$ cat src/rtl/trace_logger_mc.sv
// Trace logger between the Tracer stream and a dual-port trace buffer: stores and loads share
// the memory through RW_TURN_I, occupancy gates stores, and a trigger FSM counts post-trigger writes.
module trace_logger_mc #(
  parameter int WIDTH      = 32,
  parameter int DEPTH      = 64,
  parameter int DELAY_BITS = 4
) (
  input  logic                       CLK_I,
  input  logic                       RST_NI,
  input  logic                       CONF_TRG_MODE_I,
  input  logic [DELAY_BITS-1:0]      CONF_DELAY_I,
  input  logic                       CONF_CLEAR_I,
  input  logic                       TRG_EVENT_I,
  input  logic [$clog2(WIDTH)-1:0]   EVENT_POS_I,
  output logic                       TRG_DELAYED_O,
  output logic [$clog2(DEPTH)-1:0]   STAT_TRG_PTR_O,
  output logic [$clog2(WIDTH)-1:0]   STAT_EVENT_POS_O,
  output logic                       STAT_STOPPED_O,
  output logic [$clog2(DEPTH):0]     FILL_O,
  input  logic                       RW_TURN_I,
  output logic                       WRITE_O,
  output logic [$clog2(DEPTH)-1:0]   WRITE_PTR_O,
  output logic [WIDTH-1:0]           DMEM_O,
  output logic [$clog2(DEPTH)-1:0]   READ_PTR_O,
  input  logic [WIDTH-1:0]           DMEM_I,
  input  logic [WIDTH-1:0]           DATA_I,
  input  logic                       STORE_I,
  output logic                       STORE_PERM_O,
  output logic [WIDTH-1:0]           DATA_O,
  input  logic                       LOAD_REQUEST_I,
  output logic                       LOAD_GRANT_O
);

  localparam int AW = $clog2(DEPTH);
  localparam int PW = $clog2(WIDTH);
  localparam logic [AW:0] FULL = (AW+1)'(DEPTH);

  typedef enum logic [1:0] {ARMED, DELAY, STOPPED} state_t;

  state_t                state;
  logic [AW-1:0]         wptr;
  logic [AW-1:0]         rptr;
  logic [AW:0]           fill;
  logic                  store_pending;
  logic [WIDTH-1:0]      hold_data;
  logic                  load_pending;
  logic                  read_inflight;
  logic [DELAY_BITS-1:0] cnt;
  logic                  mode_q;
  logic                  trg_delayed;
  logic [AW-1:0]         trg_ptr;
  logic [PW-1:0]         event_pos;

  logic commit;
  logic issue;
  logic store_perm;
  logic accept;

  // The holding word is written in the first write slot; a read is issued only
  // when nothing is already waiting for its data.
  assign commit     = store_pending && !RW_TURN_I;
  assign issue      = RW_TURN_I && load_pending && (fill != '0) && !read_inflight;
  assign store_perm = !store_pending && ((fill + (AW+1)'(store_pending)) < FULL) &&
                      (state != STOPPED);
  assign accept     = STORE_I && store_perm;

  assign STORE_PERM_O     = store_perm;
  assign WRITE_O          = commit;
  assign WRITE_PTR_O      = wptr;
  assign DMEM_O           = hold_data;
  assign READ_PTR_O       = rptr;
  assign LOAD_GRANT_O     = read_inflight;
  assign DATA_O           = read_inflight ? DMEM_I : '0;
  assign FILL_O           = fill;
  assign TRG_DELAYED_O    = trg_delayed;
  assign STAT_TRG_PTR_O   = trg_ptr;
  assign STAT_EVENT_POS_O = event_pos;
  assign STAT_STOPPED_O   = (state == STOPPED);

  always_ff @(posedge CLK_I or negedge RST_NI) begin
    if (!RST_NI) begin
      state         <= ARMED;
      wptr          <= '0;
      rptr          <= '0;
      fill          <= '0;
      store_pending <= 1'b0;
      hold_data     <= '0;
      load_pending  <= 1'b0;
      read_inflight <= 1'b0;
      cnt           <= '0;
      mode_q        <= 1'b0;
      trg_delayed   <= 1'b0;
      trg_ptr       <= '0;
      event_pos     <= '0;
    end else if (CONF_CLEAR_I) begin
      state         <= ARMED;
      wptr          <= '0;
      rptr          <= '0;
      fill          <= '0;
      store_pending <= 1'b0;
      load_pending  <= 1'b0;
      read_inflight <= 1'b0;
      cnt           <= '0;
      mode_q        <= 1'b0;
      trg_delayed   <= 1'b0;
      trg_ptr       <= '0;
      event_pos     <= '0;
    end else begin
      if (accept) begin
        store_pending <= 1'b1;
        hold_data     <= DATA_I;
      end else if (commit) begin
        store_pending <= 1'b0;
      end

      if (commit) wptr <= wptr + AW'(1);
      if (read_inflight) rptr <= rptr + AW'(1);

      case ({commit, read_inflight})
        2'b10:   fill <= fill + (AW+1)'(1);
        2'b01:   fill <= fill - (AW+1)'(1);
        default: fill <= fill;
      endcase

      load_pending  <= read_inflight ? 1'b0 : (load_pending || LOAD_REQUEST_I);
      read_inflight <= issue;

      // The delayed trigger is sticky only while stopped; elsewhere it is a pulse.
      trg_delayed <= trg_delayed && (state == STOPPED);

      case (state)
        ARMED: begin
          if (TRG_EVENT_I) begin
            trg_ptr   <= commit ? (wptr + AW'(1)) : wptr;
            event_pos <= EVENT_POS_I;
            cnt       <= CONF_DELAY_I;
            mode_q    <= CONF_TRG_MODE_I;
            if (CONF_DELAY_I == '0) begin
              trg_delayed <= 1'b1;
              state       <= CONF_TRG_MODE_I ? ARMED : STOPPED;
            end else begin
              state <= DELAY;
            end
          end
        end
        DELAY: begin
          if (commit) begin
            cnt <= cnt - DELAY_BITS'(1);
            if (cnt == DELAY_BITS'(1)) begin
              trg_delayed <= 1'b1;
              state       <= mode_q ? ARMED : STOPPED;
            end
          end
        end
        STOPPED: state <= STOPPED;
        default: state <= ARMED;
      endcase
    end
  end

endmodule

$ cat config.mk
export PLATFORM = ihp-sg13g2
export DESIGN_NAME = trace_logger_mc
export DESIGN_NICKNAME = d
export VERILOG_FILES = /design/src/rtl/trace_logger_mc.sv
export SDC_FILE = /design/constraint.sdc
export NUM_CORES = 1
export LEC_CHECK = 0
export ABC_AREA = 1
export BUFFER_PORTS_ARGS = -buffer_cell sg13g2_buf_2
export CAP_MARGIN = 20
export CORE_ASPECT_RATIO = 2
export CORE_MARGIN = 22
export CORE_UTILIZATION = 35
export DETAILED_ROUTE_END_ITERATION = 8
export GPL_TIMING_DRIVEN = 0
export RECOVER_POWER = 100
export REMOVE_ABC_BUFFERS = 1
export SLEW_MARGIN = 40
export SYNTH_ARGS = -nofsm -noshare
export SYNTH_HDL_FRONTEND = slang
export SYNTH_SLANG_ARGS = --single-unit
$ cat constraint.sdc
create_clock -name CLK_I -period 1.4 [get_ports CLK_I]
set_input_delay 0.28 -clock CLK_I [delete_from_list [all_inputs] [get_ports CLK_I]]
set_output_delay 0.28 -clock CLK_I [all_outputs]
set_load 0.1 [all_outputs]
==> flow_summary.json, run 1 <==
{
  "outcome": "finished, violations left",
  "violations": "fanout limit",
  "grt_overflow": 0,
  "max-vdd-ir-drop_v": 0.00837,
  "critPathLaunchType": "input port",
  "fmax_ghz": 0.744,
  "htree_num_levels": 4,
  "syn2layout_area_growth_pct": 45.7,
  "netlist.area_leader.share_pct": 55.8,
  "drv_fanout": 1,
  "slew_viol_final": 0,
  "via_per_inst": 5.41,
  "post-place-ws_ns": -0.686,
  "grt_pass1_vias": 3302,
  "ys_types": 27,
  "cts_tree": "built",
  "switching_share_pct": 35.6,
  "dr.pass1.iters": 4,
  "drc": 0,
  "cts_hold_buf": 0,
  "clkTransAtPathRegs_ns": 0.03,
  "hold-worst-slack_ns": 0.153,
  "setup_viol": 0,
  "hold_viol": 0,
  "place_congestion": 0.638,
  "cts_buffers": 17,
  "syn_inst": 383,
  "p_per_area_nw_per_um2": 1010,
  "clock_sinks": 73,
  "fin_util_pct": 51.7,
  "fin_ws_ns": 0.0551,
  "numPlacedInstances": 580,
  "synth_area_leader_cell": "dfrbpq_1",
  "grt_start_max_net_pins": 17,
  "wl_per_cell_um": 28.4,
  "cts_root_buf": "buf_8",
  "row_count": 50,
  "syn_avg_cell_area_um2": 16.7,
  "antenna_found_initial": 0,
  "worstPathArrival_ns": 1.52,
  "insertion_delay_ns": 0.29,
  "num_vias": 3303,
  "internal_power_mw": 6.08,
  "fin_cells": 611,
  "synthTopCellsByCount": "dfrbpq_1 (73), inv_1 (73), nand2_1 (62)",
  "start_util_pct": 35.5,
  "ys_ff_latch": 73,
  "grt_use_metal3_pct": 10.9,
  "die_w_um": 140,
  "clock_power_share_pct": 25.8,
  "reg2reg_setup_slack_ns": 0.07,
  "total_power_mw": 9.45,
  "drv_cap": 0,
  "power.leakage_nw": 622,
  "grt-busiest-layer": "Metal2",
  "grt_setup_unrepaired": "true",
  "p_switching_mw": 3.37,
  "antenna_cells": 0,
  "path_class": "input port to flip-flop",
  "hold_path_class": "input port to flip-flop",
  "finClkSkew_ns": 0.00680,
  "pwr-share-seq_pct": 40.2,
  "period_share_pct": 96.1,
  "layout.nets": 687,
  "combPwrFrac_pct": 34.0,
  "fin_crit_ns": 1.34,
  "clock_path_buffers": 2,
  "die-area_um2": 32900,
  "drt_wl_total_mm": 17.3,
  "hpwl_mm": 14.1,
  "ys.flop_type": "dfrbpq_1",
  "crit_required_ns": 1.58,
  "grt_use_metal2_pct": 18.8,
  "ys_warn_count": 1,
  "io_pins": 180,
  "die_h_um": 235,
  "tapCellCount": 0,
  "crit_fanout": 8,
  "grt_use_metal4_pct": 0.0288,
  "crit_path_end_kind": "flip-flop",
  "drt_iter0_markers": 172,
  "ys_top_cells_by_area": "dfrbpq_1 (56%), mux2_1 (11%), nand2_1 (7.0%)",
  "ys_seq_area_share_pct": 55.8,
  "io_buffers": 179,
  "track_usage_pct": 7.19,
  "grt_pass1_wl_mm": 24.8,
  "layout-drive-gt1-share_pct": 37.8,
  "worst_pin_slew_ns": 0.262,
  "core_um2": 18100,
  "maxSlewHeadroom_pct": 89.6,
  "antenna_left": 0,
  "synth_area_um2": 6410
}
what timing repair did:
item | CTS | global route
setup buffers | 4 | 5
cloned | 0 | 0
setup endpoints to repair | 62 | 36
pin swaps | 3 | 5
resized for setup | 36 | 25
final timing paths:
path | depth (start not counted) | start | end
min reg2reg | 2 | load_pending | LOAD_GRANT_O
max in group asynchronous | 4 | RST_NI | DMEM_O[22]
max reg2reg | 12 | LOAD_GRANT_O | FILL_O[6]
max | 9 | CONF_CLEAR_I | DMEM_O[29]
min in group asynchronous | 2 | RST_NI | store_pending
min | 3 | EVENT_POS_I[4] | STAT_EVENT_POS_O[4]
through the flow:
stage	area [um^2]	setup TNS (ns)
finish	9340	0
global route	9340	-0.507
CTS	9140	-0.000426
detailed placement	8140	-22.12
global placement	7920	-47.93
floorplan	6290	-79.90
per-layer routing:
layer	up-vias	share of wire, %	wire (um)
Metal1	1727	-	-
Metal2	1514	53	9170
Metal3	62	45	7760
Metal4	0	2.3	391
Metal5	-	0	0
registers in the layout, summed over array words and instances, names as in the netlist:
register and cells:
store_pending 1, cnt 4, state 2, READ_PTR_O 6, TRG_DELAYED_O 1, STAT_TRG_PTR_O 6, STAT_EVENT_POS_O 5, LOAD_GRANT_O 1
FILL_O 7, DMEM_O 32, WRITE_PTR_O 6, mode_q 1, load_pending 1
layout make-up:
type                            instances  area (um^2)
Multi-Input combinational cell        221         2310
Sequential cell                        73         3580
Timing Repair Buffer                  216         2230
Inverter                               77          432
Fill cell                            1012         8720
Clock inverter                          7         38.1
Clock buffer                           17          749
placed cells by master (no fill, tap or decap), types with 11 or more instances in the layout:
| master | instances |
|---|---|
| dfrbpq_1 | 72 |
| buf_16 | 17 |
| nand3_1 | 12 |
| o21ai_1 | 23 |
| nand2_1 | 58 |
| buf_8 | 17 |
| nor3_1 | 11 |
| inv_1 | 79 |
| buf_1 | 26 |
| mux2_1 | 38 |
| buf_2 | 164 |
| nor2_1 | 23 |
critical path: stages:
cell and delay, ns:
buf_2 0.12, buf_1 0.15, inv_1 0.09, buf_1 0.17, nand3_1 0.08, buf_4 0.12
buf_2 0.13, buf_2 0.18, mux2_1 0.19
power by group through the flow:
stage | registers, mW | logic, mW | clock network [mW]
global placement | 3.81 | 3.13 | 0
global route | 3.85 | 3.36 | 2.56
detailed placement | 3.81 | 3.17 | 0
finish | 3.80 | 3.22 | 2.44
floorplan | 5.39 | 0.846 | 0
CTS | 3.80 | 3.20 | 2.48
cells by family (layout without fill, tap and decap cells):
kind of cell,after synthesis,count (layout),synth area share [%]
AOI/OAI and AO/OA,39,39,6.06
muxes,38,38,10.8
xor gates and xnor gates,2,2,0.453
buffers and inverters,89,317,8.41
and+or+nand+nor,142,142,18.5
DFF,73,73,55.8
No activity file was read; power rests on OpenSTA's default activity.
==> run 2: changes to the inputs <==
- GPL_TIMING_DRIVEN: 0 -> unset
==> flow_summary.json, run 2 (same netlist as run 1, synthesis figures left out) <==
{
  "worst_pin_slew_ns": 0.446,
  "slew_viol_final": 0,
  "io_buffers": 179,
  "reg2reg_setup_slack_ns": 0.10,
  "place_congestion": 0.642,
  "via_per_inst": 5.31,
  "layout-drive-gt1-share_pct": 25.1,
  "die-area_um2": 32900,
  "fin_crit_ns": 1.33,
  "drt_wl_total_mm": 16.9,
  "die_w_um": 140,
  "setup_viol": 0,
  "antenna_left": 0,
  "violations": "fanout limit",
  "crit_path_end_kind": "output port",
  "largest_reg_flops": 32,
  "cts_buffers": 17,
  "power.leakage_nw": 627,
  "max-vdd-ir-drop_v": 0.00912,
  "clock_path_buffers": 2,
  "postCtsSetupBuffers": 0,
  "path_class": "flip-flop to output port",
  "syn2layout_area_growth_pct": 39.1,
  "row_count": 50,
  "num_vias": 3194,
  "track_usage_pct": 7.08,
  "fin_cells": 602,
  "numPlacedInstances": 578,
  "period_share_pct": 95.0,
  "die_h_um": 235,
  "drt_iter0_markers": 132,
  "crit_fanout": 5,
  "worstPathArrival_ns": 1.05,
  "hpwl_mm": 14.0,
  "wl_per_cell_um": 28.0,
  "grt_pass1_vias": 3299,
  "start_util_pct": 35.5,
  "tapCellCount": 0,
  "grt_start_max_net_pins": 17,
  "grt_pass1_wl_mm": 24.5,
  "insertion_delay_ns": 0.29,
  "total_power_mw": 9.28,
  "crit_required_ns": 1.12,
  "grt_overflow": 0,
  "final_cell_mix": "buf_2 (97), buf_1 (87), inv_1 (81)",
  "antenna_found_initial": 0,
  "p_per_area_nw_per_um2": 1040,
  "outcome": "finished, violations left",
  "cts_hold_buf": 0,
  "drv_cap": 0,
  "layout.cells.most_common": "buf_2",
  "dr.pass1.iters": 4,
  "maxSlewHeadroom_pct": 82.2,
  "layout.nets": 678,
  "setup_tns_ns": 0,
  "hold_viol": 0,
  "cts_tree": "built",
  "io_pins": 180,
  "clock_sinks": 73,
  "core_um2": 18100,
  "htree_num_levels": 4,
  "drv_fanout": 1,
  "clkTransAtPathRegs_ns": 0.03,
  "cts_root_buf": "buf_8",
  "hold_path_class": "input port to flip-flop",
  "fmax_ghz": 0.752,
  "finClkSkew_ns": 0.00615,
  "antenna_cells": 0,
  "critPathLaunchType": "flip-flop",
  "drc": 0
}
-- run 2: worst paths after layout --
kind                                start  cells after the start                  end
setup / recovery                 state[1]                      3         STORE_PERM_O
hold / removal             EVENT_POS_I[0]                      3  STAT_EVENT_POS_O[0]
setup reg to reg            store_pending                     11    STAT_TRG_PTR_O[5]
hold reg to reg              load_pending                      2         LOAD_GRANT_O
max in group asynchronous          RST_NI                      3  STAT_EVENT_POS_O[3]
min in group asynchronous          RST_NI                      1    STAT_TRG_PTR_O[1]
-- run 2: stage by stage --
stage / instance area [um^2] / util [%] / hold WS, ns / setup WS [ns]
floorplan: 6290 / - / 0.262 / -2.23
global placement: 8450 / 46.8 / 0.288 / 0.0984
detailed placement: 8450 / 46.8 / 0.283 / 0.0672
CTS: 9250 / 51.2 / 0.138 / 0.00299
global route: 8910 / 49.4 / 0.127 / -0.0137
finish: 8910 / 49.4 / 0.153 / 0.0696
-- run 2: where the power goes --
group,internal (mW),switching [mW]
Clock,1.72,0.708
Sequential,3.58,0.222
Combinational,0.633,2.41
-- run 2: timing repair --
item	4_1_cts	5_1_grt
pin swaps	0	1
gates cloned	0	0
gates resized for setup	3	20
setup endpoints to repair	5	37
-- run 2: critical path: stages, from the launching register on --
cell,delay [ns]
dfrbpq_1,0.21
nor2b_1,0.13
nor3_1,0.15
buf_2,0.27
-- run 2: final cells by class --
cell class / instances / area [um^2]
inverter: 77 / 425
sequential: 73 / 3580
clock buffer: 17 / 749
multi-input combinational: 221 / 2280
timing repair buffer: 207 / 1850
clock inverter: 7 / 38.1
fill: 1086 / 9140
-- run 2: layer usage --
metal	vias to the layer above	GRT usage (%)	routed length, um
Metal4	0	0	199
Metal5	-	0	0
Metal3	53	10.6	7600
Metal1	1708	-	-
Metal2	1433	18.6	9060
==> run 3: changes to the inputs <==
- MAX_ROUTING_LAYER: unset -> Metal4
- RECOVER_POWER: 100 -> 25
==> flow_summary.json, run 3 (same netlist as run 1, synthesis figures left out) <==
{
  "crit_path_end_kind": "output port",
  "power.leakage_nw": 623,
  "final_cell_mix": "buf_2 (159), inv_1 (80), dfrbpq_1 (72)",
  "internal_power_mw": 6.07,
  "hold-worst-slack_ns": 0.152,
  "io_buffers": 179,
  "antenna_found_initial": 0,
  "crit_fanout": 5,
  "fin_ws_ns": 0.0745,
  "seq_area_um2": 3580,
  "antenna_cells": 0,
  "grt_pass1_vias": 3319,
  "htree_num_levels": 4,
  "io_pins": 180,
  "hold_viol": 0,
  "via_per_inst": 5.36,
  "drc": 0,
  "p_per_area_nw_per_um2": 1010,
  "numPlacedInstances": 578,
  "largest_reg_flops": 32,
  "tapCellCount": 0,
  "grt_overflow": 0,
  "fillerInstances": 1026,
  "worstPathArrival_ns": 1.05,
  "grt-busiest-layer": "Metal2",
  "switching_share_pct": 35.7,
  "drv_cap": 0,
  "fin_crit_ns": 1.33,
  "clkTransAtPathRegs_ns": 0.03,
  "dr.pass1.iters": 4,
  "hpwl_mm": 14.0,
  "cts_root_buf": "buf_8",
  "drt_wl_total_mm": 16.9,
  "start_util_pct": 35.5,
  "max-vdd-ir-drop_v": 0.0111,
  "track_usage_pct": 9.86,
  "final_area_um2": 9320,
  "num_vias": 3233,
  "fin_cells": 603,
  "core_um2": 18100,
  "cts_buffers": 17,
  "maxSlewHeadroom_pct": 89.9,
  "wl_per_cell_um": 28.0,
  "clock_path_buffers": 2,
  "grt_setup_unrepaired": "false",
  "clock_power_share_pct": 25.8,
  "combPwrFrac_pct": 33.8,
  "wl_metal3_mm": 7.43,
  "outcome": "finished, violations left",
  "path_class": "flip-flop to output port",
  "layout.nets": 679,
  "reg2reg_setup_slack_ns": 0.09,
  "drt_iter0_markers": 120,
  "die_w_um": 140,
  "syn2layout_area_growth_pct": 45.5,
  "clock_sinks": 73,
  "setup_viol": 0,
  "grt_start_max_net_pins": 17,
  "violations": "fanout limit",
  "crit_required_ns": 1.12,
  "finClkSkew_ns": 0.00727,
  "die-area_um2": 32900,
  "wl_metal4_um": 254,
  "grt_pass1_wl_mm": 24.6,
  "layout-drive-gt1-share_pct": 36.7,
  "drv_fanout": 1,
  "pwr-share-seq_pct": 40.4,
  "die_h_um": 235,
  "hold_path_class": "input port to flip-flop",
  "antenna_left": 0,
  "grt_use_metal2_pct": 18.6,
  "period_share_pct": 94.7,
  "slew_viol_final": 0,
  "fmax_ghz": 0.754,
  "post-place-ws_ns": 0.0672,
  "place_congestion": 0.788,
  "grt_use_metal3_pct": 10.7,
  "grt_use_metal4_pct": 0,
  "multi_input_area_um2": 2290,
  "critPathLaunchType": "flip-flop",
  "worst_pin_slew_ns": 0.254,
  "cts_hold_buf": 0,
  "placed_area_um2": 8450,
  "layout.cells.most_common": "buf_2",
  "insertion_delay_ns": 0.29,
  "cts_tree": "built",
  "row_count": 50,
  "p_switching_mw": 3.36,
  "metal2_length_mm": 9.17
}
run 3: cell count changes in the layout (fill, tap and decap cells not counted), sizes merged:
cell,before,now
buf,224,225
run 3: cell type report:
cell class / instances / area share [%]
Timing Repair Buffer: 208 / 24.0
Sequential cell: 73 / 38.4
Clock buffer: 17 / 8.04
Clock inverter: 7 / 0.409
Inverter: 77 / 4.57
Multi-Input combinational cell: 221 / 24.6
run 3: critical path: stages (launching register included):
cell and delay [ns]:
dfrbpq_1 0.21, nor2b_1 0.12, nor3_1 0.15, buf_2 0.27
run 3: metrics by stage:
| stage | power [mW] | utilization (%) | setup TNS (ns) |
|---|---|---|---|
| floorplan | 6.24 | - | -79.90 |
| global placement | 6.97 | 46.8 | 0 |
| detailed placement | 7.03 | 46.8 | 0 |
| CTS | 9.49 | 51.2 | 0 |
| global route | 9.75 | 51.6 | 0 |
| finish | 9.43 | 51.6 | 0 |
run 3: layer usage:
metal	vias to the layer above	share of wire, %
Metal4	0	1.5
Metal1	1713	-
Metal2	1450	54
Metal3	70	44
Metal5	-	0
run 3: worst paths after layout:
path                                start                  end  depth (start not counted)
min reg2reg                  load_pending         LOAD_GRANT_O                          2
min in group asynchronous          RST_NI    STAT_TRG_PTR_O[1]                          1
max in group asynchronous          RST_NI  STAT_EVENT_POS_O[3]                          3
max                              state[1]         STORE_PERM_O                          3
min                        EVENT_POS_I[1]  STAT_EVENT_POS_O[1]                          3
max reg2reg                      state[1]           DMEM_O[19]                          6
run 3: power groups by stage:
stage               logic (mW)  registers (mW)  clock network, mW
detailed placement        3.19            3.83                  0
floorplan                0.846            5.39                  0
finish                    3.19            3.81               2.43
CTS                       3.19            3.82               2.47
global route              3.33            3.86               2.57
global placement          3.15            3.82                  0
run 3: what timing repair did:
item / 4_1_cts / 5_1_grt
pin swaps: 0 / 1
setup endpoints to repair: 5 / 33
gates resized for setup: 3 / 18
cloned: 0 / 0
setup buffers: 0 / 1
